The PDK used here is ASAP7 with modified .lib files: the timing, capacitance and power values were changed, while the .lef, .gds and wire RC files are unchanged. All results below are for the modified .lib, and differ from what the original PDK gives.

**src/rtl/rvfi_seq_pkg.sv**
```systemverilog
//------------------------------------------------------------------------------
// rvfi_seq_pkg
//   Shared types for the RVFI check sequencer: the FSM state encoding and a
//   packed record holding one single-channel RVFI retirement.
//   Field widths follow RISCV_FORMAL_XLEN / RISCV_FORMAL_ILEN, which default
//   to 32 when the formal framework has not defined them.
//   Revision: 1.0
//------------------------------------------------------------------------------
`default_nettype none

`ifndef RISCV_FORMAL_XLEN
`define RISCV_FORMAL_XLEN 32
`endif
`ifndef RISCV_FORMAL_ILEN
`define RISCV_FORMAL_ILEN 32
`endif

package rvfi_seq_pkg;

  localparam int RVFI_XLEN = `RISCV_FORMAL_XLEN;
  localparam int RVFI_ILEN = `RISCV_FORMAL_ILEN;

  typedef enum logic [1:0] {
    WAIT  = 2'd0,
    ARMED = 2'd1,
    FIRE  = 2'd2,
    DONE  = 2'd3
  } seq_state_t;

  typedef struct packed {
    logic                   valid;
    logic [63:0]            order;
    logic [RVFI_ILEN-1:0]   insn;
    logic                   trap;
    logic                   halt;
    logic                   intr;
    logic [4:0]             rs1_addr;
    logic [4:0]             rs2_addr;
    logic [RVFI_XLEN-1:0]   rs1_rdata;
    logic [RVFI_XLEN-1:0]   rs2_rdata;
    logic [4:0]             rd_addr;
    logic [RVFI_XLEN-1:0]   rd_wdata;
    logic [RVFI_XLEN-1:0]   pc_rdata;
    logic [RVFI_XLEN-1:0]   pc_wdata;
    logic [RVFI_XLEN-1:0]   mem_addr;
    logic [RVFI_XLEN/8-1:0] mem_rmask;
    logic [RVFI_XLEN/8-1:0] mem_wmask;
    logic [RVFI_XLEN-1:0]   mem_rdata;
    logic [RVFI_XLEN-1:0]   mem_wdata;
  } rvfi_rec_t;

endpackage

`default_nettype wire

```
**src/rtl/rvfi_order_monitor.sv**
```systemverilog
//------------------------------------------------------------------------------
// rvfi_order_monitor
//   Tracks rvfi_order continuity. Each valid retirement must carry the order
//   following the previous one (modulo 2^64, first expected order is 0); any
//   gap or repeat sets a sticky error flag one cycle later.
//   Ports:
//     clock, resetn  - clock, synchronous active-low reset
//     valid, order   - RVFI valid / order of the observed channel
//     order_err      - sticky discontinuity flag
//   Revision: 1.0
//------------------------------------------------------------------------------
`default_nettype none

module rvfi_order_monitor (
  input  logic        clock,
  input  logic        resetn,
  input  logic        valid,
  input  logic [63:0] order,
  output logic        order_err
);

  logic [63:0] exp_order;

  always_ff @(posedge clock) begin
    if (!resetn) begin
      exp_order <= 64'd0;
      order_err <= 1'b0;
    end else if (valid) begin
      if (order != exp_order) begin
        order_err <= 1'b1;
      end
      // Natural 64-bit wrap makes 2^64-1 -> 0 a legal step.
      exp_order <= order + 64'd1;
    end
  end

endmodule

`default_nettype wire

```
**src/rtl/rvfi_check_sequencer.sv**
```systemverilog
//------------------------------------------------------------------------------
// rvfi_check_sequencer
//   Single-channel RVFI capture stage in front of a per-instruction checker.
//   Counts cycles after reset, captures the first retirement at or after
//   CHECK_CYCLE, holds it on out_* and pulses check for one cycle.
//   Ports:
//     clock, resetn  - clock, synchronous active-low reset
//     in_*           - live single-channel RVFI fields
//     out_*          - held copy of the selected retirement
//     check          - one-cycle pulse, out_* valid while high
//     order_err      - sticky rvfi_order discontinuity flag
//     timeout        - sticky "no retirement in window" flag
//   Configuration macro: RISCV_FORMAL_CHECK_TIMEOUT_EN enables the timeout
//   counter and the timeout port; without it ARMED waits indefinitely.
//   Revision: 1.0
//------------------------------------------------------------------------------
`default_nettype none

module rvfi_check_sequencer
  import rvfi_seq_pkg::*;
#(
  parameter int XLEN        = 32,
  parameter int ILEN        = 32,
  parameter int CHECK_CYCLE = 20,
  parameter int TIMEOUT     = 8
) (
  input  logic              clock,
  input  logic              resetn,
  input  logic              in_valid,
  input  logic [63:0]       in_order,
  input  logic [ILEN-1:0]   in_insn,
  input  logic              in_trap,
  input  logic              in_halt,
  input  logic              in_intr,
  input  logic [4:0]        in_rs1_addr,
  input  logic [4:0]        in_rs2_addr,
  input  logic [XLEN-1:0]   in_rs1_rdata,
  input  logic [XLEN-1:0]   in_rs2_rdata,
  input  logic [4:0]        in_rd_addr,
  input  logic [XLEN-1:0]   in_rd_wdata,
  input  logic [XLEN-1:0]   in_pc_rdata,
  input  logic [XLEN-1:0]   in_pc_wdata,
  input  logic [XLEN-1:0]   in_mem_addr,
  input  logic [XLEN/8-1:0] in_mem_rmask,
  input  logic [XLEN/8-1:0] in_mem_wmask,
  input  logic [XLEN-1:0]   in_mem_rdata,
  input  logic [XLEN-1:0]   in_mem_wdata,
  output logic              out_valid,
  output logic [63:0]       out_order,
  output logic [ILEN-1:0]   out_insn,
  output logic              out_trap,
  output logic              out_halt,
  output logic              out_intr,
  output logic [4:0]        out_rs1_addr,
  output logic [4:0]        out_rs2_addr,
  output logic [XLEN-1:0]   out_rs1_rdata,
  output logic [XLEN-1:0]   out_rs2_rdata,
  output logic [4:0]        out_rd_addr,
  output logic [XLEN-1:0]   out_rd_wdata,
  output logic [XLEN-1:0]   out_pc_rdata,
  output logic [XLEN-1:0]   out_pc_wdata,
  output logic [XLEN-1:0]   out_mem_addr,
  output logic [XLEN/8-1:0] out_mem_rmask,
  output logic [XLEN/8-1:0] out_mem_wmask,
  output logic [XLEN-1:0]   out_mem_rdata,
  output logic [XLEN-1:0]   out_mem_wdata,
  output logic              check,
`ifdef RISCV_FORMAL_CHECK_TIMEOUT_EN
  output logic              timeout,
`endif
  output logic              order_err
);

  localparam int CYC_W = $clog2(CHECK_CYCLE + TIMEOUT + 2);
  localparam logic [CYC_W-1:0] CYC_MAX = '1;
  // Cycle on which WAIT hands over to ARMED (unused when CHECK_CYCLE == 0).
  localparam logic [CYC_W-1:0] ARM_AT  = CYC_W'((CHECK_CYCLE > 0) ? CHECK_CYCLE - 1 : 0);

  logic [CYC_W-1:0] cyc;
  seq_state_t       state;
  rvfi_rec_t        in_rec;
  rvfi_rec_t        out_rec;

  always_comb begin
    in_rec           = '0;
    in_rec.valid     = in_valid;
    in_rec.order     = in_order;
    in_rec.insn      = in_insn;
    in_rec.trap      = in_trap;
    in_rec.halt      = in_halt;
    in_rec.intr      = in_intr;
    in_rec.rs1_addr  = in_rs1_addr;
    in_rec.rs2_addr  = in_rs2_addr;
    in_rec.rs1_rdata = in_rs1_rdata;
    in_rec.rs2_rdata = in_rs2_rdata;
    in_rec.rd_addr   = in_rd_addr;
    in_rec.rd_wdata  = in_rd_wdata;
    in_rec.pc_rdata  = in_pc_rdata;
    in_rec.pc_wdata  = in_pc_wdata;
    in_rec.mem_addr  = in_mem_addr;
    in_rec.mem_rmask = in_mem_rmask;
    in_rec.mem_wmask = in_mem_wmask;
    in_rec.mem_rdata = in_mem_rdata;
    in_rec.mem_wdata = in_mem_wdata;
  end

  // Free-running cycle counter, saturating so it never re-opens the window.
  always_ff @(posedge clock) begin
    if (!resetn) begin
      cyc <= '0;
    end else if (cyc != CYC_MAX) begin
      cyc <= cyc + CYC_W'(1);
    end
  end

`ifdef RISCV_FORMAL_CHECK_TIMEOUT_EN
  localparam int TMO_W = (TIMEOUT > 0) ? $clog2(TIMEOUT + 1) : 1;
  // Last ARMED cycle that may still capture; timing out happens on its edge.
  localparam logic [TMO_W-1:0] TMO_LAST = TMO_W'((TIMEOUT > 0) ? TIMEOUT - 1 : 0);
  logic [TMO_W-1:0] tcnt;
`endif

  always_ff @(posedge clock) begin
    if (!resetn) begin
      // With no waiting period the window is open from the first cycle.
      if (CHECK_CYCLE == 0) begin
        state <= ARMED;
      end else begin
        state <= WAIT;
      end
      check   <= 1'b0;
      out_rec <= '0;
`ifdef RISCV_FORMAL_CHECK_TIMEOUT_EN
      tcnt    <= '0;
      timeout <= 1'b0;
`endif
    end else begin
      case (state)
        WAIT: begin
          if (cyc == ARM_AT) begin
            state <= ARMED;
          end
        end
        ARMED: begin
          if (in_valid) begin
            out_rec <= in_rec;
            check   <= 1'b1;
            state   <= FIRE;
          end
`ifdef RISCV_FORMAL_CHECK_TIMEOUT_EN
          else if (tcnt == TMO_LAST) begin
            timeout <= 1'b1;
            state   <= DONE;
          end else begin
            tcnt <= tcnt + TMO_W'(1);
          end
`endif
        end
        FIRE: begin
          check <= 1'b0;
          state <= DONE;
        end
        DONE: begin
          check <= 1'b0;
        end
        default: begin
          state <= WAIT;
        end
      endcase
    end
  end

  rvfi_order_monitor u_order_monitor (
    .clock     (clock),
    .resetn    (resetn),
    .valid     (in_valid),
    .order     (in_order),
    .order_err (order_err)
  );

  assign out_valid     = out_rec.valid;
  assign out_order     = out_rec.order;
  assign out_insn      = out_rec.insn;
  assign out_trap      = out_rec.trap;
  assign out_halt      = out_rec.halt;
  assign out_intr      = out_rec.intr;
  assign out_rs1_addr  = out_rec.rs1_addr;
  assign out_rs2_addr  = out_rec.rs2_addr;
  assign out_rs1_rdata = out_rec.rs1_rdata;
  assign out_rs2_rdata = out_rec.rs2_rdata;
  assign out_rd_addr   = out_rec.rd_addr;
  assign out_rd_wdata  = out_rec.rd_wdata;
  assign out_pc_rdata  = out_rec.pc_rdata;
  assign out_pc_wdata  = out_rec.pc_wdata;
  assign out_mem_addr  = out_rec.mem_addr;
  assign out_mem_rmask = out_rec.mem_rmask;
  assign out_mem_wmask = out_rec.mem_wmask;
  assign out_mem_rdata = out_rec.mem_rdata;
  assign out_mem_wdata = out_rec.mem_wdata;

endmodule

`default_nettype wire

```
**config.mk**
```make
export PLATFORM = asap7
export DESIGN_NAME = rvfi_check_sequencer
export DESIGN_NICKNAME = d
export VERILOG_FILES = /design/src/rtl/rvfi_seq_pkg.sv /design/src/rtl/rvfi_order_monitor.sv /design/src/rtl/rvfi_check_sequencer.sv
export SDC_FILE = /design/constraint.sdc
export NUM_CORES = 1
export LEC_CHECK = 0
export BUFFER_PORTS_ARGS = -buffer_cell BUFx2_ASAP7_75t_R
export CORE_MARGIN = 1.5
export CORE_UTILIZATION = 30
export CORNER = WC
export DETAILED_ROUTE_END_ITERATION = 8
export GPL_TIMING_DRIVEN = 0
export SLEW_MARGIN = 20
export SYNTH_ARGS = -nofsm -noshare
export SYNTH_HDL_FRONTEND = slang
export SYNTH_SLANG_ARGS = --single-unit
export WC_NLDM_LIB_FILES = /design/modified/asap7sc7p5t_AO_RVT_SS_nldm_211120.lib /design/modified/asap7sc7p5t_INVBUF_RVT_SS_nldm_220122.lib /design/modified/asap7sc7p5t_OA_RVT_SS_nldm_211120.lib /design/modified/asap7sc7p5t_SIMPLE_RVT_SS_nldm_211120.lib /design/modified/asap7sc7p5t_SEQ_RVT_SS_nldm_220123.lib
```
**constraint.sdc**
```tcl
# times in ps, capacitances in fF
create_clock -name clock -period 620 [get_ports clock]
set_clock_uncertainty 20 [all_clocks]
set_input_delay 124 -clock clock [delete_from_list [all_inputs] [get_ports clock]]
set_output_delay 124 -clock clock [all_outputs]
set_load 3 [all_outputs]
```
**asap7_excerpts/config.mk**
```make
# Some lines of asap7/config.mk
# A value set with ?= is a default, which the design's own settings replace.
export DONT_USE_CELLS          = *x1p*_ASAP7* *xp*_ASAP7*
export DONT_USE_CELLS          += SDF* ICG*
export MIN_ROUTING_LAYER       ?= M2
export MIN_CLK_ROUTING_LAYER   ?= M4
export MAX_ROUTING_LAYER       ?= M7
```
**asap7_excerpts/tech.lef**
```lef
# Some lines of asap7/lef/asap7_tech_1x_201209.lef
LAYER M2
  TYPE ROUTING ;
  DIRECTION HORIZONTAL ;
  WIDTH 0.018 ;
  PITCH 0.045 0.036 ;
END M2
LAYER M3
  TYPE ROUTING ;
  DIRECTION VERTICAL ;
  PITCH 0.036 ;
  WIDTH 0.018 ;
END M3
LAYER M4
  TYPE ROUTING ;
  DIRECTION HORIZONTAL ;
  PITCH 0.048 ;
  WIDTH 0.024 ;
END M4
LAYER M5
  TYPE ROUTING ;
  DIRECTION VERTICAL ;
  PITCH 0.048 ;
  WIDTH 0.024 ;
END M5
LAYER M6
  TYPE ROUTING ;
  DIRECTION HORIZONTAL ;
  PITCH 0.064 ;
  WIDTH 0.032 ;
END M6
LAYER M7
  TYPE ROUTING ;
  DIRECTION VERTICAL ;
  PITCH 0.064 ;
  WIDTH 0.032 ;
  TYPE ROUTING ;
  DIRECTION VERTICAL ;
END M7
# Some lines of asap7/lef/asap7sc7p5t_28_R_1x_220121a.lef
SITE asap7sc7p5t
  CLASS CORE ;
  SIZE 0.054 BY 0.270 ;
END asap7sc7p5t
```
**asap7_excerpts/setRC.tcl**
```tcl
# Some lines of asap7/setRC.tcl
# Resistance in kohm and capacitance in fF, per um of wire. Final timing uses extracted values instead.
set_layer_rc -layer M2 -resistance 4.62311E-02 -capacitance 1.84542E-01
set_layer_rc -layer M3 -resistance 3.63251E-02 -capacitance 1.53955E-01
set_layer_rc -layer M4 -resistance 2.03083E-02 -capacitance 1.89434E-01
set_layer_rc -layer M5 -resistance 1.93005E-02 -capacitance 1.71593E-01
set_layer_rc -layer M6 -resistance 1.18619E-02 -capacitance 1.76146E-01
set_layer_rc -layer M7 -resistance 1.25311E-02 -capacitance 1.47030E-01
set_wire_rc -signal -resistance 3.23151E-02 -capacitance 1.73323E-01
set_wire_rc -clock -resistance 5.13971E-02 -capacitance 1.44549E-01
```
**asap7_excerpts/modified/cells.lib**
```liberty
/* Modified .lib (not the original ASAP7 values) */
/* Excerpt of the modified library that the flow read. Cells: for some kinds of gate, the type with
   the most total area after synthesis of the first run. It also covers part of the worst setup path
   after synthesis of the first run. Delay tables are given for some arcs of that path, cut to the
   rows and columns near its slews and loads. Where several tables fit an arc's edges, the slowest
   sets its delay; tables that set no delay on this path are left out. The other tables are samples,
   cut to their first index points. Units and nominal conditions, the same in each file, are given
   once. Other cells, attributes and tables are omitted. */
/* /design/modified/asap7sc7p5t_AO_RVT_SS_nldm_211120.lib (modified) */
library (asap7sc7p5t_AO_RVT_SS_nldm_211120) {
  delay_model : table_lookup;
  capacitive_load_unit (1,ff);
  leakage_power_unit : "1pW";
  time_unit : "1ps";
  voltage_unit : "1V";
  input_threshold_pct_fall : 50;
  input_threshold_pct_rise : 50;
  nom_voltage : 0.63;
  output_threshold_pct_fall : 50;
  output_threshold_pct_rise : 50;
  slew_lower_threshold_pct_fall : 10;
  slew_lower_threshold_pct_rise : 10;
  slew_upper_threshold_pct_fall : 90;
  slew_upper_threshold_pct_rise : 90;
  lu_table_template (delay_template_7x7_x1) {
    variable_1 : input_net_transition;
    variable_2 : total_output_net_capacitance;
  }
  cell (AOI21x1_ASAP7_75t_R) {
    area : 0.11664;
    leakage_power () {
      value : 1844.95;
    }
    pin (Y) {
      direction : output;
      function : "(!A1 * !B) + (!A2 * !B)";
      timing () {
        related_pin : "A2";
        timing_sense : negative_unate;
        timing_type : combinational;
        cell_rise (delay_template_7x7_x1) {
          index_1 ("20, 40");
          index_2 ("0.36, 0.72");
          values ( \
            "18.2306, 20.8925", \
            "22.157, 25.3547" \
          );
        }
      }
    }
    pin (A1) {
      direction : input;
      capacitance : 1.48241;
    }
    pin (A2) {
      direction : input;
      capacitance : 1.27491;
    }
    pin (B) {
      direction : input;
      capacitance : 1.53554;
    }
  }
}
/* /design/modified/asap7sc7p5t_INVBUF_RVT_SS_nldm_220122.lib (modified) */
library (asap7sc7p5t_INVBUF_RVT_SS_nldm_211120) {
  lu_table_template (delay_template_7x7_x1) {
    variable_1 : input_net_transition;
    variable_2 : total_output_net_capacitance;
  }
  cell (BUFx2_ASAP7_75t_R) {
    area : 0.0729;
    leakage_power () {
      value : 3998.11;
    }
    pin (Y) {
      direction : output;
      function : "A";
    }
    pin (A) {
      direction : input;
      capacitance : 0.58754;
    }
  }
  cell (BUFx6f_ASAP7_75t_R) {
    area : 0.1458;
    pin (Y) {
      direction : output;
      function : "A";
      timing () {
        related_pin : "A";
        timing_sense : positive_unate;
        timing_type : combinational;
        cell_rise (delay_template_7x7_x1) {
          index_1 ("5, 10, 20, 40, 80");
          index_2 ("2.88, 5.76, 11.52");
          values ( \
            "27.1042, 32.1041, 40.9752", \
            "29.6147, 34.6998, 43.4968", \
            "34.4392, 39.3974, 48.1933", \
            "43.1367, 48.0633, 56.986", \
            "55.3914, 60.5748, 69.6242" \
          );
        }
      }
    }
    pin (A) {
      direction : input;
      capacitance : 1.29832;
    }
  }
  cell (INVx1_ASAP7_75t_R) {
    area : 0.04374;
    leakage_power () {
      value : 1025.38;
    }
    pin (Y) {
      direction : output;
      function : "!A";
      timing () {
        related_pin : "A";
        timing_sense : negative_unate;
        timing_type : combinational;
        cell_rise (delay_template_7x7_x1) {
          index_1 ("5, 10");
          index_2 ("0.72, 1.44");
          values ( \
            "10.3335, 15.2082", \
            "12.1737, 17.0821" \
          );
        }
      }
    }
    pin (A) {
      direction : input;
      capacitance : 0.763971;
    }
  }
}
/* /design/modified/asap7sc7p5t_OA_RVT_SS_nldm_211120.lib (modified) */
library (asap7sc7p5t_OA_RVT_SS_nldm_211120) {
  lu_table_template (delay_template_7x7_x1) {
    variable_1 : input_net_transition;
    variable_2 : total_output_net_capacitance;
  }
  power_lut_template (power_template_7x7_x1) {
    variable_1 : input_transition_time;
    variable_2 : total_output_net_capacitance;
  }
  cell (OA211x2_ASAP7_75t_R) {
    area : 0.11664;
    leakage_power () {
      value : 3165.06;
    }
    pin (Y) {
      direction : output;
      function : "(A1 * B * C) + (A2 * B * C)";
      timing () {
        related_pin : "A1";
        timing_sense : positive_unate;
        timing_type : combinational;
        cell_rise (delay_template_7x7_x1) {
          index_1 ("5, 10, 20");
          index_2 ("1.44, 2.88, 5.76");
          values ( \
            "44.644, 52.3429, 65.2303", \
            "46.2813, 53.9613, 66.8642", \
            "49.7756, 57.478, 70.3584" \
          );
        }
      }
      internal_power () {
        related_pin : "C";
        when : "(!A1 * A2 * B)";
        rise_power (power_template_7x7_x1) {
          index_1 ("5, 10, 20");
          index_2 ("1.44, 2.88, 5.76");
          values ( \
            "0.193233, 0.198297, 0.205497", \
            "0.192325, 0.197403, 0.20467", \
            "0.190725, 0.196207, 0.203372" \
          );
        }
      }
    }
    pin (A1) {
      direction : input;
      capacitance : 0.552072;
    }
    pin (A2) {
      direction : input;
      capacitance : 0.587312;
    }
    pin (B) {
      direction : input;
      capacitance : 0.445229;
    }
    pin (C) {
      direction : input;
      capacitance : 0.45769;
    }
  }
}
/* /design/modified/asap7sc7p5t_SIMPLE_RVT_SS_nldm_211120.lib (modified) */
library (asap7sc7p5t_SIMPLE_RVT_SS_nldm_211120) {
  lu_table_template (delay_template_7x7_x1) {
    variable_1 : input_net_transition;
    variable_2 : total_output_net_capacitance;
  }
  power_lut_template (power_template_7x7_x1) {
    variable_1 : input_transition_time;
    variable_2 : total_output_net_capacitance;
  }
  cell (AND3x1_ASAP7_75t_R) {
    area : 0.08748;
    pin (Y) {
      direction : output;
      function : "(A * B * C)";
      timing () {
        related_pin : "B";
        timing_sense : positive_unate;
        timing_type : combinational;
        cell_rise (delay_template_7x7_x1) {
          index_1 ("40, 80, 160");
          index_2 ("2.88, 5.76");
          values ( \
            "80.8432, 107.242", \
            "92.1399, 118.733", \
            "108.548, 135.486" \
          );
        }
      }
    }
    pin (A) {
      direction : input;
      capacitance : 0.548668;
    }
    pin (B) {
      direction : input;
      capacitance : 0.511133;
    }
    pin (C) {
      direction : input;
      capacitance : 0.510343;
    }
  }
  cell (AND4x1_ASAP7_75t_R) {
    area : 0.10206;
    leakage_power () {
      value : 1770.75;
    }
    pin (Y) {
      direction : output;
      function : "(A * B * C * D)";
    }
    pin (A) {
      direction : input;
      capacitance : 0.553061;
    }
    pin (B) {
      direction : input;
      capacitance : 0.510941;
    }
    pin (C) {
      direction : input;
      capacitance : 0.507309;
    }
    pin (D) {
      direction : input;
      capacitance : 0.526481;
    }
  }
  cell (AND4x2_ASAP7_75t_R) {
    area : 0.11664;
    pin (Y) {
      direction : output;
      function : "(A * B * C * D)";
      timing () {
        related_pin : "A";
        timing_sense : positive_unate;
        timing_type : combinational;
        cell_rise (delay_template_7x7_x1) {
          index_1 ("10, 20, 40, 80");
          index_2 ("2.88, 5.76, 11.52");
          values ( \
            "78.6463, 95.3703, 124.235", \
            "81.8734, 98.5901, 127.259", \
            "89.774, 106.514, 135.147", \
            "105.559, 122.33, 150.957" \
          );
        }
      }
    }
    pin (A) {
      direction : input;
      capacitance : 0.551918;
    }
    pin (B) {
      direction : input;
      capacitance : 0.510145;
    }
    pin (C) {
      direction : input;
      capacitance : 0.506516;
    }
    pin (D) {
      direction : input;
      capacitance : 0.524189;
    }
  }
  cell (AND5x1_ASAP7_75t_R) {
    area : 0.11664;
    pin (Y) {
      direction : output;
      function : "(A * B * C * D * E)";
      timing () {
        related_pin : "C";
        timing_sense : positive_unate;
        timing_type : combinational;
        cell_rise (delay_template_7x7_x1) {
          index_1 ("20, 40");
          index_2 ("5.76, 11.52");
          values ( \
            "129.08, 181.583", \
            "134.53, 187.026" \
          );
        }
      }
    }
    pin (A) {
      direction : input;
      capacitance : 0.481024;
    }
    pin (B) {
      direction : input;
      capacitance : 0.433086;
    }
    pin (C) {
      direction : input;
      capacitance : 0.431762;
    }
    pin (D) {
      direction : input;
      capacitance : 0.431474;
    }
    pin (E) {
      direction : input;
      capacitance : 0.469494;
    }
  }
  cell (NAND2x1_ASAP7_75t_R) {
    area : 0.08748;
    leakage_power () {
      value : 1570.65;
    }
    pin (Y) {
      direction : output;
      function : "(!A) + (!B)";
      timing () {
        related_pin : "A";
        timing_sense : negative_unate;
        timing_type : combinational;
        cell_rise (delay_template_7x7_x1) {
          index_1 ("5, 10");
          index_2 ("0.72, 1.44");
          values ( \
            "22.4933, 29.6257", \
            "24.9641, 32.1576" \
          );
        }
      }
    }
    pin (A) {
      direction : input;
      capacitance : 1.14687;
    }
    pin (B) {
      direction : input;
      capacitance : 1.14631;
    }
  }
  cell (NOR2x1_ASAP7_75t_R) {
    area : 0.08748;
    leakage_power () {
      value : 1907.07;
    }
    pin (Y) {
      direction : output;
      function : "(!A * !B)";
      timing () {
        related_pin : "A";
        timing_sense : negative_unate;
        timing_type : combinational;
        cell_rise (delay_template_7x7_x1) {
          index_1 ("5, 10");
          index_2 ("0.72, 1.44, 2.88");
          values ( \
            "12.9686, 17.2932, 25.848", \
            "14.4864, 18.8431, 27.433" \
          );
        }
      }
    }
    pin (A) {
      direction : input;
      capacitance : 1.15645;
    }
    pin (B) {
      direction : input;
      capacitance : 1.17545;
    }
  }
  cell (OR2x2_ASAP7_75t_R) {
    area : 0.08748;
    leakage_power () {
      value : 3393.5;
    }
    pin (Y) {
      direction : output;
      function : "(A) + (B)";
      timing () {
        related_pin : "A";
        timing_sense : positive_unate;
        timing_type : combinational;
        cell_rise (delay_template_7x7_x1) {
          index_1 ("5, 10, 20");
          index_2 ("1.44, 2.88, 5.76");
          values ( \
            "32.8658, 39.551, 51.6507", \
            "35.2383, 41.9172, 54.0549", \
            "39.7337, 46.3953, 58.5039" \
          );
        }
      }
      internal_power () {
        related_pin : "B";
        rise_power (power_template_7x7_x1) {
          index_1 ("5, 10");
          index_2 ("1.44, 2.88");
          values ( \
            "0.164394, 0.171958", \
            "0.162243, 0.169404" \
          );
        }
      }
    }
    pin (A) {
      direction : input;
      capacitance : 0.69063;
    }
    pin (B) {
      direction : input;
      capacitance : 0.710759;
    }
  }
  cell (XNOR2x2_ASAP7_75t_R) {
    area : 0.16038;
    leakage_power () {
      value : 4362.35;
    }
    pin (Y) {
      direction : output;
      function : "(A * B) + (!A * !B)";
      timing () {
        related_pin : "B";
        timing_sense : negative_unate;
        timing_type : combinational;
        when : "!A";
        cell_fall (delay_template_7x7_x1) {
          index_1 ("40, 80");
          index_2 ("1.44, 2.88");
          values ( \
            "89.5935, 97.78", \
            "100.876, 109.015" \
          );
        }
      }
    }
    pin (A) {
      direction : input;
      capacitance : 1.33524;
    }
    pin (B) {
      direction : input;
      capacitance : 1.27101;
    }
  }
}
/* /design/modified/asap7sc7p5t_SEQ_RVT_SS_nldm_220123.lib (modified) */
library (asap7sc7p5t_SEQ_RVT_SS_nldm_220123) {
  lu_table_template (delay_template_7x7) {
    variable_1 : input_net_transition;
    variable_2 : total_output_net_capacitance;
  }
  power_lut_template (passive_power_template_7x1) {
    variable_1 : input_transition_time;
  }
  cell (DFFHQNx1_ASAP7_75t_R) {
    area : 0.2916;
    leakage_power () {
      value : 3148.24;
    }
    pin (QN) {
      direction : output;
      function : "IQN";
      timing () {
        related_pin : "CLK";
        timing_sense : non_unate;
        timing_type : rising_edge;
        cell_rise (delay_template_7x7) {
          index_1 ("5, 10, 20");
          index_2 ("0.72, 1.44");
          values ( \
            "70.2714, 78.0654", \
            "72.1145, 79.9032", \
            "75.8683, 83.652" \
          );
        }
      }
    }
    pin (CLK) {
      direction : input;
      capacitance : 0.522566;
      internal_power () {
        when : "(!D * !QN)";
        fall_power (passive_power_template_7x1) {
          index_1 ("5, 10, 20");
          values ( \
            "0.487406, 0.485135, 0.48071" \
          );
        }
      }
    }
    pin (D) {
      direction : input;
      capacitance : 0.613929;
    }
    ff (IQN,IQNN) {
      clocked_on : "CLK";
      next_state : "!D";
    }
  }
}
```
(results with the modified .lib)
# --- Use of the excerpt's cells after synthesis of the first run ---
synth_cells_by_type:
  columns: ["cell", "count", "total_area_um2"]
  rows:
  - ["DFFHQNx1", 452, 131.803]
  - ["OA211x2", 413, 48.172]
  - ["OR2x2", 378, 33.067]
  - ["INVx1", 402, 17.583]
  - ["XNOR2x2", 80, 12.830]
  - ["BUFx2", 149, 10.862]
  - ["AOI21x1", 41, 4.782]
  - ["AND4x1", 40, 4.082]
  - ["NAND2x1", 44, 3.849]
  - ["AND3x1", 41, 3.587]
  - ["AND5x1", 26, 3.033]
  - ["AND4x2", 13, 1.516]
  - ["BUFx6f", 8, 1.166]
  - ["NOR2x1", 5, 0.437]
  - ["other types (21)", 131, 16.840]
  - ["total", 2223, 293.612]

# --- Slew, load and delay along the worst setup path after synthesis of the first run ---
# Ideal clock, no wire load.
synth_launch:
  kind: "input-to-reg"
  port_arrival_ps: 124.0
synth_arcs:
  columns: ["cell", "pins", "edge_in_out", "in_slew_ps", "fanout", "load_cap_fF", "arc_delay_ps", "t_out_ps"]
  rows:
  - ["BUFx6f", "A -> Y", "rise -> rise", 0.0, 8, 7.30, 31.9, 155.9]
  - ["AND4x2", "A -> Y", "rise -> rise", 30.9, 5, 3.35, 88.9, 244.8]
  - ["AND3x1", "B -> Y", "rise -> rise", 55.7, 5, 3.18, 88.0, 332.8]
  - ["BUFx6f", "A -> Y", "rise -> rise", 75.1, 10, 6.96, 60.9, 393.7]
  - ["AND5x1", "C -> Y", "rise -> rise", 32.6, 1, 1.27, 91.6, 485.3]
  - ["XNOR2x2", "B -> Y", "rise -> fall", 47.4, 1, 1.27, 90.7, 576.1]
  - ["AOI21x1", "A2 -> Y", "fall -> rise", 26.5, 1, 0.61, 21.5, 597.6]
synth_path_end:
  arrival_time_ps: 597.6
  required_ps: 569.7
  setup_slack_ps: -27.9

(results with the modified .lib)
==> impl_metrics.env, run 1 <==
export IMPL_fp_coreArea_sq_um=971
export IMPL_reg2reg_depth=6
export IMPL_crit_fanout=10
export IMPL_cp_arrival_ps=769
export IMPL_die_area_sq_um=1180
export IMPL_path_cells="AND3x1 > BUFx3 > BUFx3 > BUFx2 > OR2x2 > OA211x2"
export IMPL_synthAdderAreaFrac_pct=0
export IMPL_io_pin_count=762
export IMPL_numPortBuffers=749
export IMPL_start_util_pct=30.2
export IMPL_period_needed_ps=617
export IMPL_synth_compound_area_share_pct=20.4
export IMPL_area_growth_pct=43.4
export IMPL_n_fill_cell=4666
export IMPL_cts_max_path_buffers=3
export IMPL_finalSetupTns_ps=0
export IMPL_power_total_mw=1.74
export IMPL_clk_latency_ps=206
export IMPL_cts_setup_buffers=0
export IMPL_reg2reg_setup_slack_ps=3
export IMPL_multi_input_area_sq_um=133
export IMPL_status="completed"
export IMPL_cts_tree="done"
export IMPL_worstReg2RegEnd="out_pc_wdata[8]"
export IMPL_worstMarginPinSlew_ps=182
export IMPL_hold_end="out_order[63]"
export IMPL_grt_overflow=0
export IMPL_hold_path_class="in -> reg"
export IMPL_timing_hold_ws_ps=14.8
export IMPL_synth_top_area_share_pct=44.9
export IMPL_max_vdd_ir_drop_mv=3.40
export IMPL_fin_area_sq_um=421
export IMPL_ys_top_cells_by_area="DFFHQNx1 45%, OA211x2 16%, OR2x2 11%, INVx1 6.0%, XNOR2x2 4.4%"
export IMPL_slew_viol_final=0
export IMPL_ys_seq_area_share_pct=44.9
export IMPL_synthCells=2223
export IMPL_synth_simple_area_share_pct=18.6
export IMPL_grt_pass1_vias=24100
export IMPL_cts_sinks=452
export IMPL_drt_iter0_drc=482
export IMPL_synth_distinct_cells=35
export IMPL_viasPerCell=6.71
export IMPL_numCtsBuffers=27
export IMPL_hpwlAfterDp_mm=8.14
export IMPL_fin_nets=4078
export IMPL_std_cell_rows=115
export IMPL_drt_wl_total_mm=10.6
export IMPL_rsz0062_at_grt="true"
export IMPL_globalplace_congestion=0.598
export IMPL_synth_top_cell_by_area="DFFHQNx1"
export IMPL_top_usage_layer="M2"
export IMPL_crit_path_end_kind="flop"
export IMPL_worstPathRequired_ps=772
export IMPL_netlist_area_sq_um=294
export IMPL_synthMostInstantiatedCell="DFFHQNx1"
export IMPL_drc=0
export IMPL_synth_comb_area_leader="compound AO/OA/AOI/OAI gates"
export IMPL_fmax_ghz=1.62
export IMPL_die_h_microns=34.3
export IMPL_placed_area_sq_um=358
export IMPL_fin_crit_sh_pct=99.4
export IMPL_clk_pin_slew_ps=37
export IMPL_min_path_cells=3
export IMPL_clockRootBuffer="BUFx8"
export IMPL_synth_ff_type="DFFHQNx1"
export IMPL_synth_common_cells="452 x DFFHQNx1, 413 x OA211x2, 402 x INVx1"
export IMPL_relSlewSlack_pct=43.2
export IMPL_synth_area_per_cell_sq_um=0.132
export IMPL_htreeDepth=1
export IMPL_power_density_nw_per_um2=4130
export IMPL_rr_startpoint="state[1]"
export IMPL_synth_xor_area_share_pct=5.80
export IMPL_cp_slowest_cell="DFFHQNx1"
export IMPL_finalHoldViolCount=0
export IMPL_async_reset_ff_share_pct=0
export IMPL_final_seq_area_sq_um=132
export IMPL_setup_slack_ps=3.46
export IMPL_p_leak_nw=10500
export IMPL_grtUsagem2_pct=22.9
export IMPL_diodes=0
export IMPL_ant_nets=0
export IMPL_grt_pass1_wl_mm=15.1
export IMPL_use_m4_pct=4.06
export IMPL_pre_cts_ws_ps=-163
export IMPL_cp_slowest_stage_delay_ps=121
export IMPL_dr_pass1_iters=4
export IMPL_setup_viol=0
export IMPL_grt_max_degree=24
export IMPL_worstSetupPathType="reg -> reg"
export IMPL_maxCapViolations=0
export IMPL_vias=26900
export IMPL_ys_warn_count=1
export IMPL_ys_ff_latch=452
export IMPL_syn_nets=2604
export IMPL_grt_use_total_pct=10.3
export IMPL_critPathLaunchType="flop"
export IMPL_m3_usage_pct=20.0
export IMPL_wire_per_inst_microns=2.65
export IMPL_crit_top_cell="BUFx3"
export IMPL_die_x_microns=34.3
export IMPL_hp_start="in_order[63]"
export IMPL_final_layout_size_suffix_gt1_share_pct=70.6
[kinds of logic after synthesis]
logic type / count (synthesis)
DFF: 452
xor gates and xnor gates: 106
AOI/OAI and AO/OA: 506
and+or+nand+nor: 593
buffers and inverters: 566
[cell type report]
type                       count  area share, %
clock inverter                11          0.325
inverter                     402           4.18
multi-input combinational   1205           31.6
tap                          288           1.99
clock buffer                  37           2.44
timing repair buffer        1445           25.0
buffer                       164           3.20
sequential                   452           31.3
[worst max path at each step]
stage           startpoint                       endpoint  slack (ps)  cells past startpoint
2_1_floorplan  in_order[0]  u_order_monitor.exp_order[47]         -21                      8
3_3_place_gp      in_valid                   out_order[9]        -164                      7
3_5_place_dp      in_valid                  out_order[13]        -163                      7
4_1_cts           state[1]                   out_order[6]        0.07                      6
5_1_grt           state[1]                out_mem_addr[2]         -17                      6
6_report          state[1]                out_pc_wdata[8]           3                      6
[cell usage in the layout (no fill, tap or decap), types with 21 or more instances in the layout]
| master | n |
|---|---|
| OR2x2 | 378 |
| NAND2x1 | 44 |
| AND4x1 | 37 |
| AND3x1 | 38 |
| INVx1 | 402 |
| BUFx16f | 24 |
| OA211x2 | 413 |
| AO21x1 | 21 |
| BUFx2 | 1565 |
| BUFx3 | 30 |
| AOI21x1 | 41 |
| XNOR2x2 | 80 |
| DFFHQNx1 | 452 |
| XOR2x2 | 24 |
[sequential cells by signal, indices dropped and copies added, names as in the netlist, 2 cells and up]
name / flops
u_order_monitor.exp_order: 64
out_pc_rdata: 32
out_rs1_rdata: 32
state: 2
out_order: 64
out_rs1_addr: 5
out_rs2_addr: 5
out_mem_addr: 32
out_pc_wdata: 32
out_mem_wdata: 32
cyc: 5
out_mem_wmask: 4
out_mem_rdata: 32
out_rd_wdata: 32
out_insn: 32
out_mem_rmask: 4
out_rs2_rdata: 32
out_rd_addr: 5
[routing by layer]
layer,wire (microns),vias to the layer above
M1,-,10300
M2,3880,14100
M3,4780,1922
M4,1280,544
M5,655,4
M6,0,2
M7,0,-
[critical path: cells and delay by family (launching register included)]
| kind | cells | cell delay [ps] |
|---|---|---|
| buf+inv | 3 | 254 |
| simple gates | 2 | 133 |
| flops | 1 | 121 |
| compound gates | 1 | 47 |
[stage by stage]
stage	util [%]	cells
2_1_floorplan	-	2223
3_3_place_gp	36.9	3260
3_5_place_dp	36.9	3260
4_1_cts	43.1	3970
5_1_grt	43.4	4004
6_report	43.4	4004
[repair_timing]
action / 4_1_cts / 5_1_grt
pin swaps: 0 / 0
gates resized for setup: 17 / 16
setup endpoints to repair: 309 / 222
hold endpoints to repair: 386 / 40
hold buffers: 662 / 34
[where the power goes]
group,internal (mW),switching (mW)
combinational,0.163,0.0774
clock,0.457,0.287
sequential,0.738,0.00785
total,1.36,0.372
No activity file was read; power rests on OpenSTA's default activity.
==> run 2, diff against run 1 <==
--- a/config.mk
+++ b/config.mk
@@ -6,11 +6,15 @@
 export NUM_CORES = 1
 export LEC_CHECK = 0
 export BUFFER_PORTS_ARGS = -buffer_cell BUFx2_ASAP7_75t_R
+export CELL_PAD_IN_SITES_DETAIL_PLACEMENT = 1
+export CELL_PAD_IN_SITES_GLOBAL_PLACEMENT = 1
 export CORE_MARGIN = 1.5
 export CORE_UTILIZATION = 30
 export CORNER = WC
 export DETAILED_ROUTE_END_ITERATION = 8
 export GPL_TIMING_DRIVEN = 0
+export PLACE_DENSITY_LB_ADDON = 0.1
+export SETUP_SLACK_MARGIN = 2.0
 export SLEW_MARGIN = 20
 export SYNTH_ARGS = -nofsm -noshare
 export SYNTH_HDL_FRONTEND = slang
(results with the modified .lib)
==> run 2 against run 1 <==
Sequential cell count is the same; die area is the same; combinational power is essentially flat; setup slack gained 14 ps; power shrank 4.0%; routed wire length grew 5.7%; sequential share of layout area grew 0.14 points; critical endpoint is now out_rd_wdata[19]; largest power group unchanged.
==> impl_metrics.env, run 2 (synthesized netlist as in run 1, its figures left out) <==
export IMPL_multi_input_area_sq_um=133
export IMPL_critPathLaunchType="flop"
export IMPL_clockRootBuffer="BUFx8"
export IMPL_drt_wl_total_mm=11.2
export IMPL_cts_setup_buffers=0
export IMPL_power_total_mw=1.67
export IMPL_p_leak_nw=10400
export IMPL_worstSetupPathType="reg -> reg"
export IMPL_grt_max_degree=23
export IMPL_reg2reg_setup_slack_ps=18
export IMPL_grt_overflow=0
export IMPL_cts_tree="done"
export IMPL_ant_nets=0
export IMPL_hpwlAfterDp_mm=8.60
export IMPL_drt_iter0_drc=317
export IMPL_final_cell_mix="1575 x BUFx2, 452 x DFFHQNx1, 413 x OA211x2"
export IMPL_die_area_sq_um=1180
export IMPL_cp_arrival_ps=754
export IMPL_cp_buffers_inverters=3
export IMPL_path_cells="AND3x1 > BUFx3 > BUFx4f > BUFx2 > OR2x2 > OA211x2"
export IMPL_cp_slowest_cell="DFFHQNx1"
export IMPL_path_depth=6
export IMPL_status="completed"
export IMPL_crit_fanout=10
export IMPL_cts_sinks=452
export IMPL_setup_viol=0
export IMPL_globalplace_congestion=0.583
export IMPL_finalHoldViolCount=0
export IMPL_drc=0
export IMPL_wire_per_inst_microns=2.80
export IMPL_cp_top_family="buffers and inverters"
export IMPL_final_common_cell="BUFx2"
export IMPL_start_util_pct=30.2
export IMPL_worstPathRequired_ps=771
export IMPL_final_layout_size_suffix_gt1_share_pct=70.6
export IMPL_crit_path_end_kind="flop"
export IMPL_dr_pass1_iters=4
export IMPL_power_density_nw_per_um2=3990
export IMPL_die_x_microns=34.3
export IMPL_fp_coreArea_sq_um=971
export IMPL_grt_pass1_vias=26100
export IMPL_viasPerCell=6.72
export IMPL_clk_latency_ps=206
export IMPL_grt_use_total_pct=11.0
export IMPL_fin_crit_sh_pct=97.1
export IMPL_vias=26900
export IMPL_diodes=0
export IMPL_crit_end="out_rd_wdata[19]"
export IMPL_die_h_microns=34.3
export IMPL_n_fill_cell=6532
export IMPL_io_pin_count=762
export IMPL_fin_util_pct=43.2
export IMPL_reg2reg_depth=6
export IMPL_grt_pass1_wl_mm=16.1
export IMPL_cp_slowest_stage_delay_ps=120
export IMPL_htreeDepth=1
export IMPL_rsz0062_at_grt="true"
export IMPL_clk_pin_slew_ps=35
export IMPL_std_cell_rows=115
export IMPL_fin_nets=4077
export IMPL_slew_viol_final=0
export IMPL_area_growth_pct=42.8
export IMPL_fmax_ghz=1.66
export IMPL_hold_path_class="in -> reg"
export IMPL_numCtsBuffers=27
export IMPL_cts_max_path_buffers=3
export IMPL_relSlewSlack_pct=43.3
export IMPL_final_seq_area_sq_um=132
export IMPL_numPortBuffers=749
export IMPL_worstReg2RegEnd="out_rd_wdata[19]"
export IMPL_maxCapViolations=0
export IMPL_max_vdd_ir_drop_mv=3.03
export IMPL_worstMarginPinSlew_ps=182
export IMPL_period_needed_ps=602
export IMPL_crit_start="state[1]"
export IMPL_rr_startpoint="state[1]"
-- run 2: changes by cell type in the layout (fill, tap and decap cells not counted), sizes merged --
| cell | before | now |
|---|---|---|
| CKINVDC | 2 | 0 |
| BUF | 1646 | 1645 |
| INV | 411 | 412 |
-- run 2: report_power, final --
group	internal, mW	total (mW)	switching (mW)
combinational	0.163	0.250	0.0780
sequential	0.738	0.747	0.00794
clock	0.395	0.674	0.278
total	1.30	1.67	0.364
-- run 2: per-layer routing --
layer | track usage, % | wire [microns]
M7 | 0 | 0
M5 | 3.64 | 668
M2 | 23.0 | 4200
M3 | 22.8 | 5320
M4 | 3.94 | 1010
M6 | 0 | 1
-- run 2: layout make-up --
cell class	count	area share (%)
plain buffers	164	3.22
repair buffers	1444	25.1
clock inverters	10	0.163
flip-flops and latches	452	31.4
well taps	288	2.00
clock buffers	37	2.18
multi-input cells	1205	31.7
inverters	402	4.19
-- run 2: repair_timing --
action,in CTS,in global routing
gates resized for setup,13,14
setup endpoints to repair,309,158
hold buffers,662,33
endpoints found under the hold margin,387,35
-- run 2: how the worst min path moves through the flow --
| stage | start | end | slack (ps) | cells past startpoint |
|---|---|---|---|---|
| floorplan | state[1] | state[1] | 88 | 1 |
| global placement | state[1] | state[1] | 93 | 1 |
| detailed placement | state[1] | state[1] | 95 | 1 |
| CTS | in_order[16] | out_order[16] | -21 | 2 |
| global route | in_order[9] | out_order[9] | 0.7 | 3 |
| finish | in_order[9] | out_order[9] | 14 | 3 |
-- run 2: through the flow --
| step | setup TNS, ps | hold slack [ps] | setup slack [ps] | cell area (sq um) | std cells |
|---|---|---|---|---|---|
| floorplan | -122 | 87.7 | -20.6 | 295 | 2223 |
| CTS | 0 | -20.8 | 6.03 | 417 | 3969 |
| global placement | -41965 | 93.2 | -146 | 358 | 3260 |
| finish | 0 | 14.3 | 17.7 | 419 | 4002 |
| detailed placement | -44595 | 95.0 | -149 | 358 | 3260 |
| global route | -198 | 0.716 | -6.22 | 419 | 4002 |
-- run 2: worst min-delay path, stage by stage --
cell,delay [ps]
BUFx2,32
BUFx4f,46
OA211x2,60
==> run 3, diff against run 2 <==
--- a/config.mk
+++ b/config.mk
@@ -18,5 +18,7 @@
 export SLEW_MARGIN = 20
 export SYNTH_ARGS = -nofsm -noshare
 export SYNTH_HDL_FRONTEND = slang
+export SYNTH_HIERARCHICAL = 1
+export SYNTH_MINIMUM_KEEP_SIZE = 0
 export SYNTH_SLANG_ARGS = --single-unit
 export WC_NLDM_LIB_FILES = /design/modified/asap7sc7p5t_AO_RVT_SS_nldm_211120.lib /design/modified/asap7sc7p5t_INVBUF_RVT_SS_nldm_220122.lib /design/modified/asap7sc7p5t_OA_RVT_SS_nldm_211120.lib /design/modified/asap7sc7p5t_SIMPLE_RVT_SS_nldm_211120.lib /design/modified/asap7sc7p5t_SEQ_RVT_SS_nldm_220123.lib
==> constraint.sdc (replaced) <==
# times in ps, capacitances in fF
create_clock -name clock -period 490 [get_ports clock]
set_clock_uncertainty 20 [all_clocks]
set_input_delay 98 -clock clock [delete_from_list [all_inputs] [get_ports clock]]
set_output_delay 98 -clock clock [all_outputs]
set_load 3 [all_outputs]
(results with the modified .lib)
==> run 3 against run 2 <==
Critical endpoint is now u_order_monitor/order_err; clock power up 50%; count of clock-buffer cells in the layout up 5; combinational power up 46%; die area up 5.3%; core utilization up 5.5 points; largest power group is now the clock network; sequential share of layout area down 5.0 points; the run now ends with negative setup slack unresolved; critical path depth down 1; first-iteration DRC count up 120%; global-route usage up 1.9 points; maximum frequency up 10%.
==> impl_metrics.env, run 3 <==
export IMPL_status="finished, violations left"
export IMPL_maxCapViolations=0
export IMPL_die_area_sq_um=1240
export IMPL_synth_top_cell_by_area="DFFHQNx1"
export IMPL_start_util_pct=30.3
export IMPL_io_pin_count=762
export IMPL_ys_warn_count=33
export IMPL_async_reset_ff_share_pct=0
export IMPL_drt_wl_total_mm=14.5
export IMPL_reg2reg_setup_slack_ps=-57
export IMPL_routed_wl_m3_mm=6.62
export IMPL_critPathLaunchType="flop"
export IMPL_fin_crit_sh_pct=112
export IMPL_hpwlAfterDp_mm=10.1
export IMPL_diodes=0
export IMPL_placed_area_sq_um=378
export IMPL_hold_path_class="in -> reg"
export IMPL_worstSetupPathType="reg -> reg"
export IMPL_worstPathRequired_ps=677
export IMPL_final_seq_area_sq_um=132
export IMPL_synth_top_area_share_pct=42.4
export IMPL_wl_m4_mm=1.85
export IMPL_synth_compound_area_share_pct=18.7
export IMPL_htreeDepth=1
export IMPL_rsz0062_at_grt="true"
export IMPL_drt_iter0_drc=685
export IMPL_viasPerCell=7.25
export IMPL_finalHoldViolCount=0
export IMPL_synthCells=2335
export IMPL_fin_area_sq_um=498
export IMPL_grt_use_total_pct=12.8
export IMPL_grt_overflow=0
export IMPL_max_vdd_ir_drop_mv=3.44
export IMPL_wire_per_inst_microns=3.15
export IMPL_die_h_microns=35.2
export IMPL_synthMostInstantiatedCell="DFFHQNx1"
export IMPL_synth_area_per_cell_sq_um=0.133
export IMPL_drc=0
export IMPL_cts_tree="done"
export IMPL_fp_coreArea_sq_um=1020
export IMPL_synth_comb_area_leader="simple AND/OR/NAND/NOR gates"
export IMPL_grt_max_degree=22
export IMPL_dr_pass1_iters=4
export IMPL_cts_sinks=452
export IMPL_cts_max_path_buffers=3
export IMPL_n_fill_cell=7152
export IMPL_std_cell_rows=118
export IMPL_pre_cts_ws_ps=-241
export IMPL_power_density_nw_per_um2=4660
export IMPL_violations="negative setup slack"
export IMPL_final_common_cell="BUFx2"
export IMPL_setup_viol=434
export IMPL_ys_ff_latch=452
export IMPL_clk_pin_slew_ps=38
export IMPL_final_cell_mix="1584 x BUFx2, 452 x DFFHQNx1, 412 x BUFx3"
export IMPL_crit_fanout=2
export IMPL_slew_viol_final=0
export IMPL_synth_ff_type="DFFHQNx1"
export IMPL_netlist_area_sq_um=311
export IMPL_grt_pass1_wl_mm=19.6
export IMPL_area_growth_pct=60.3
export IMPL_ant_nets=0
export IMPL_fin_nets=4668
export IMPL_grt_pass1_vias=30900
export IMPL_ys_seq_area_share_pct=42.4
export IMPL_fmax_ghz=1.83
export IMPL_numPortBuffers=761
export IMPL_setup_slack_ps=-57.0
export IMPL_crit_path_end_kind="flop"
export IMPL_p_leak_nw=15300
export IMPL_final_layout_size_suffix_gt1_share_pct=65.8
export IMPL_clockRootBuffer="BUFx8"
export IMPL_wl_m2_mm=5.28
export IMPL_synth_simple_area_share_pct=20.7
export IMPL_worstMarginPinSlew_ps=206
export IMPL_multi_input_area_sq_um=142
export IMPL_cp_arrival_ps=735
export IMPL_numCtsBuffers=28
export IMPL_syn_nets=2716
export IMPL_relSlewSlack_pct=35.7
export IMPL_synth_xor_area_share_pct=5.53
export IMPL_globalplace_congestion=0.602
export IMPL_synth_distinct_cells=37
export IMPL_period_needed_ps=547
export IMPL_clk_latency_ps=218
export IMPL_vias=33400
export IMPL_synthAdderAreaFrac_pct=0
export IMPL_ys_top_cells_by_area="DFFHQNx1 42%, OA211x2 15%, OR4x1 13%, INVx1 5.6%, XNOR2x2 4.5%"
export IMPL_die_x_microns=35.2
export IMPL_synth_common_cells="452 x DFFHQNx1, 411 x OA211x2, 400 x INVx1"
run 3: cell types whose count changed after synthesis, sizes merged, moves of 8 or more:
cell	before	now
AND4	53	62
OR2	378	5
BUF	164	248
OR4	12	388
OR3	3	11
XNOR2	80	88
run 3: path summary, 6_finish.rpt:
kind | start | cells past startpoint | to
setup / recovery | u_order_monitor/exp_order[53] | 5 | u_order_monitor/order_err
setup reg to reg | u_order_monitor/exp_order[53] | 5 | u_order_monitor/order_err
hold reg to reg | u_order_monitor/exp_order[31] | 2 | u_order_monitor/exp_order[31]
hold / removal | in_order[18] | 4 | out_order[18]
run 3: cells by family after synthesis:
group,after synthesis
xor gates and xnor gates,107
and+or+nand+nor,627
DFF,452
AOI/OAI and AO/OA,499
buffers and inverters,650
run 3: area by class of cell:
cell class	count	share of cell area (%)
clock buffers	42	2.27
plain buffers	244	6.60
multi-input cells	1233	28.5
inverters	402	3.57
repair buffers	1926	30.7
flip-flops and latches	452	26.5
clock inverters	9	0.243
well taps	296	1.73
run 3: per-stage QoR:
step	std cells	total power, mW	setup TNS (ps)	utilization (%)	hold WS (ps)
2_1_floorplan	2335	1.12	-3578	-	96.7
3_3_place_gp	3392	1.22	-33826	37.0	94.8
3_5_place_dp	3392	1.22	-34980	37.0	94.9
4_1_cts	4395	2.32	-7703	45.9	0.125
5_1_grt	4604	2.36	-13450	48.6	0.752
6_report	4604	2.32	-3066	48.6	9.59
run 3: report_power, final:
group | internal, mW | switching, mW | leakage, nW
Combinational | 0.226 | 0.127 | 13600
Clock | 0.634 | 0.374 | 529
Sequential | 0.933 | 0.00956 | 1150
Total | 1.79 | 0.511 | 15300
run 3: critical path: stages (launching register included):
cell and delay (ps):
DFFHQNx1 103, XNOR2x2 98, OR4x1 78, OR5x1 79
OR5x1 105, OA21x2 51
run 3: metal layers:
layer / up-vias / track usage (%) / share of wire [%]
M1: 12300 / - / -
M2: 18300 / 27.7 / 36
M3: 2321 / 25.2 / 46
M4: 472 / 6.05 / 13
M5: 10 / 3.90 / 5.0
M6: 6 / 0 / 0.014
M7: - / 0 / 0
run 3: timing repair:
action | 4_1_cts | 5_1_grt
gates resized for setup | 477 | 284
setup endpoints to repair | 678 | 763
gates cloned | 2 | 29
pin swaps | 7 | 15
hold buffers | 712 | 5
endpoints found under the hold margin | 413 | 5
setup buffers | 238 | 179
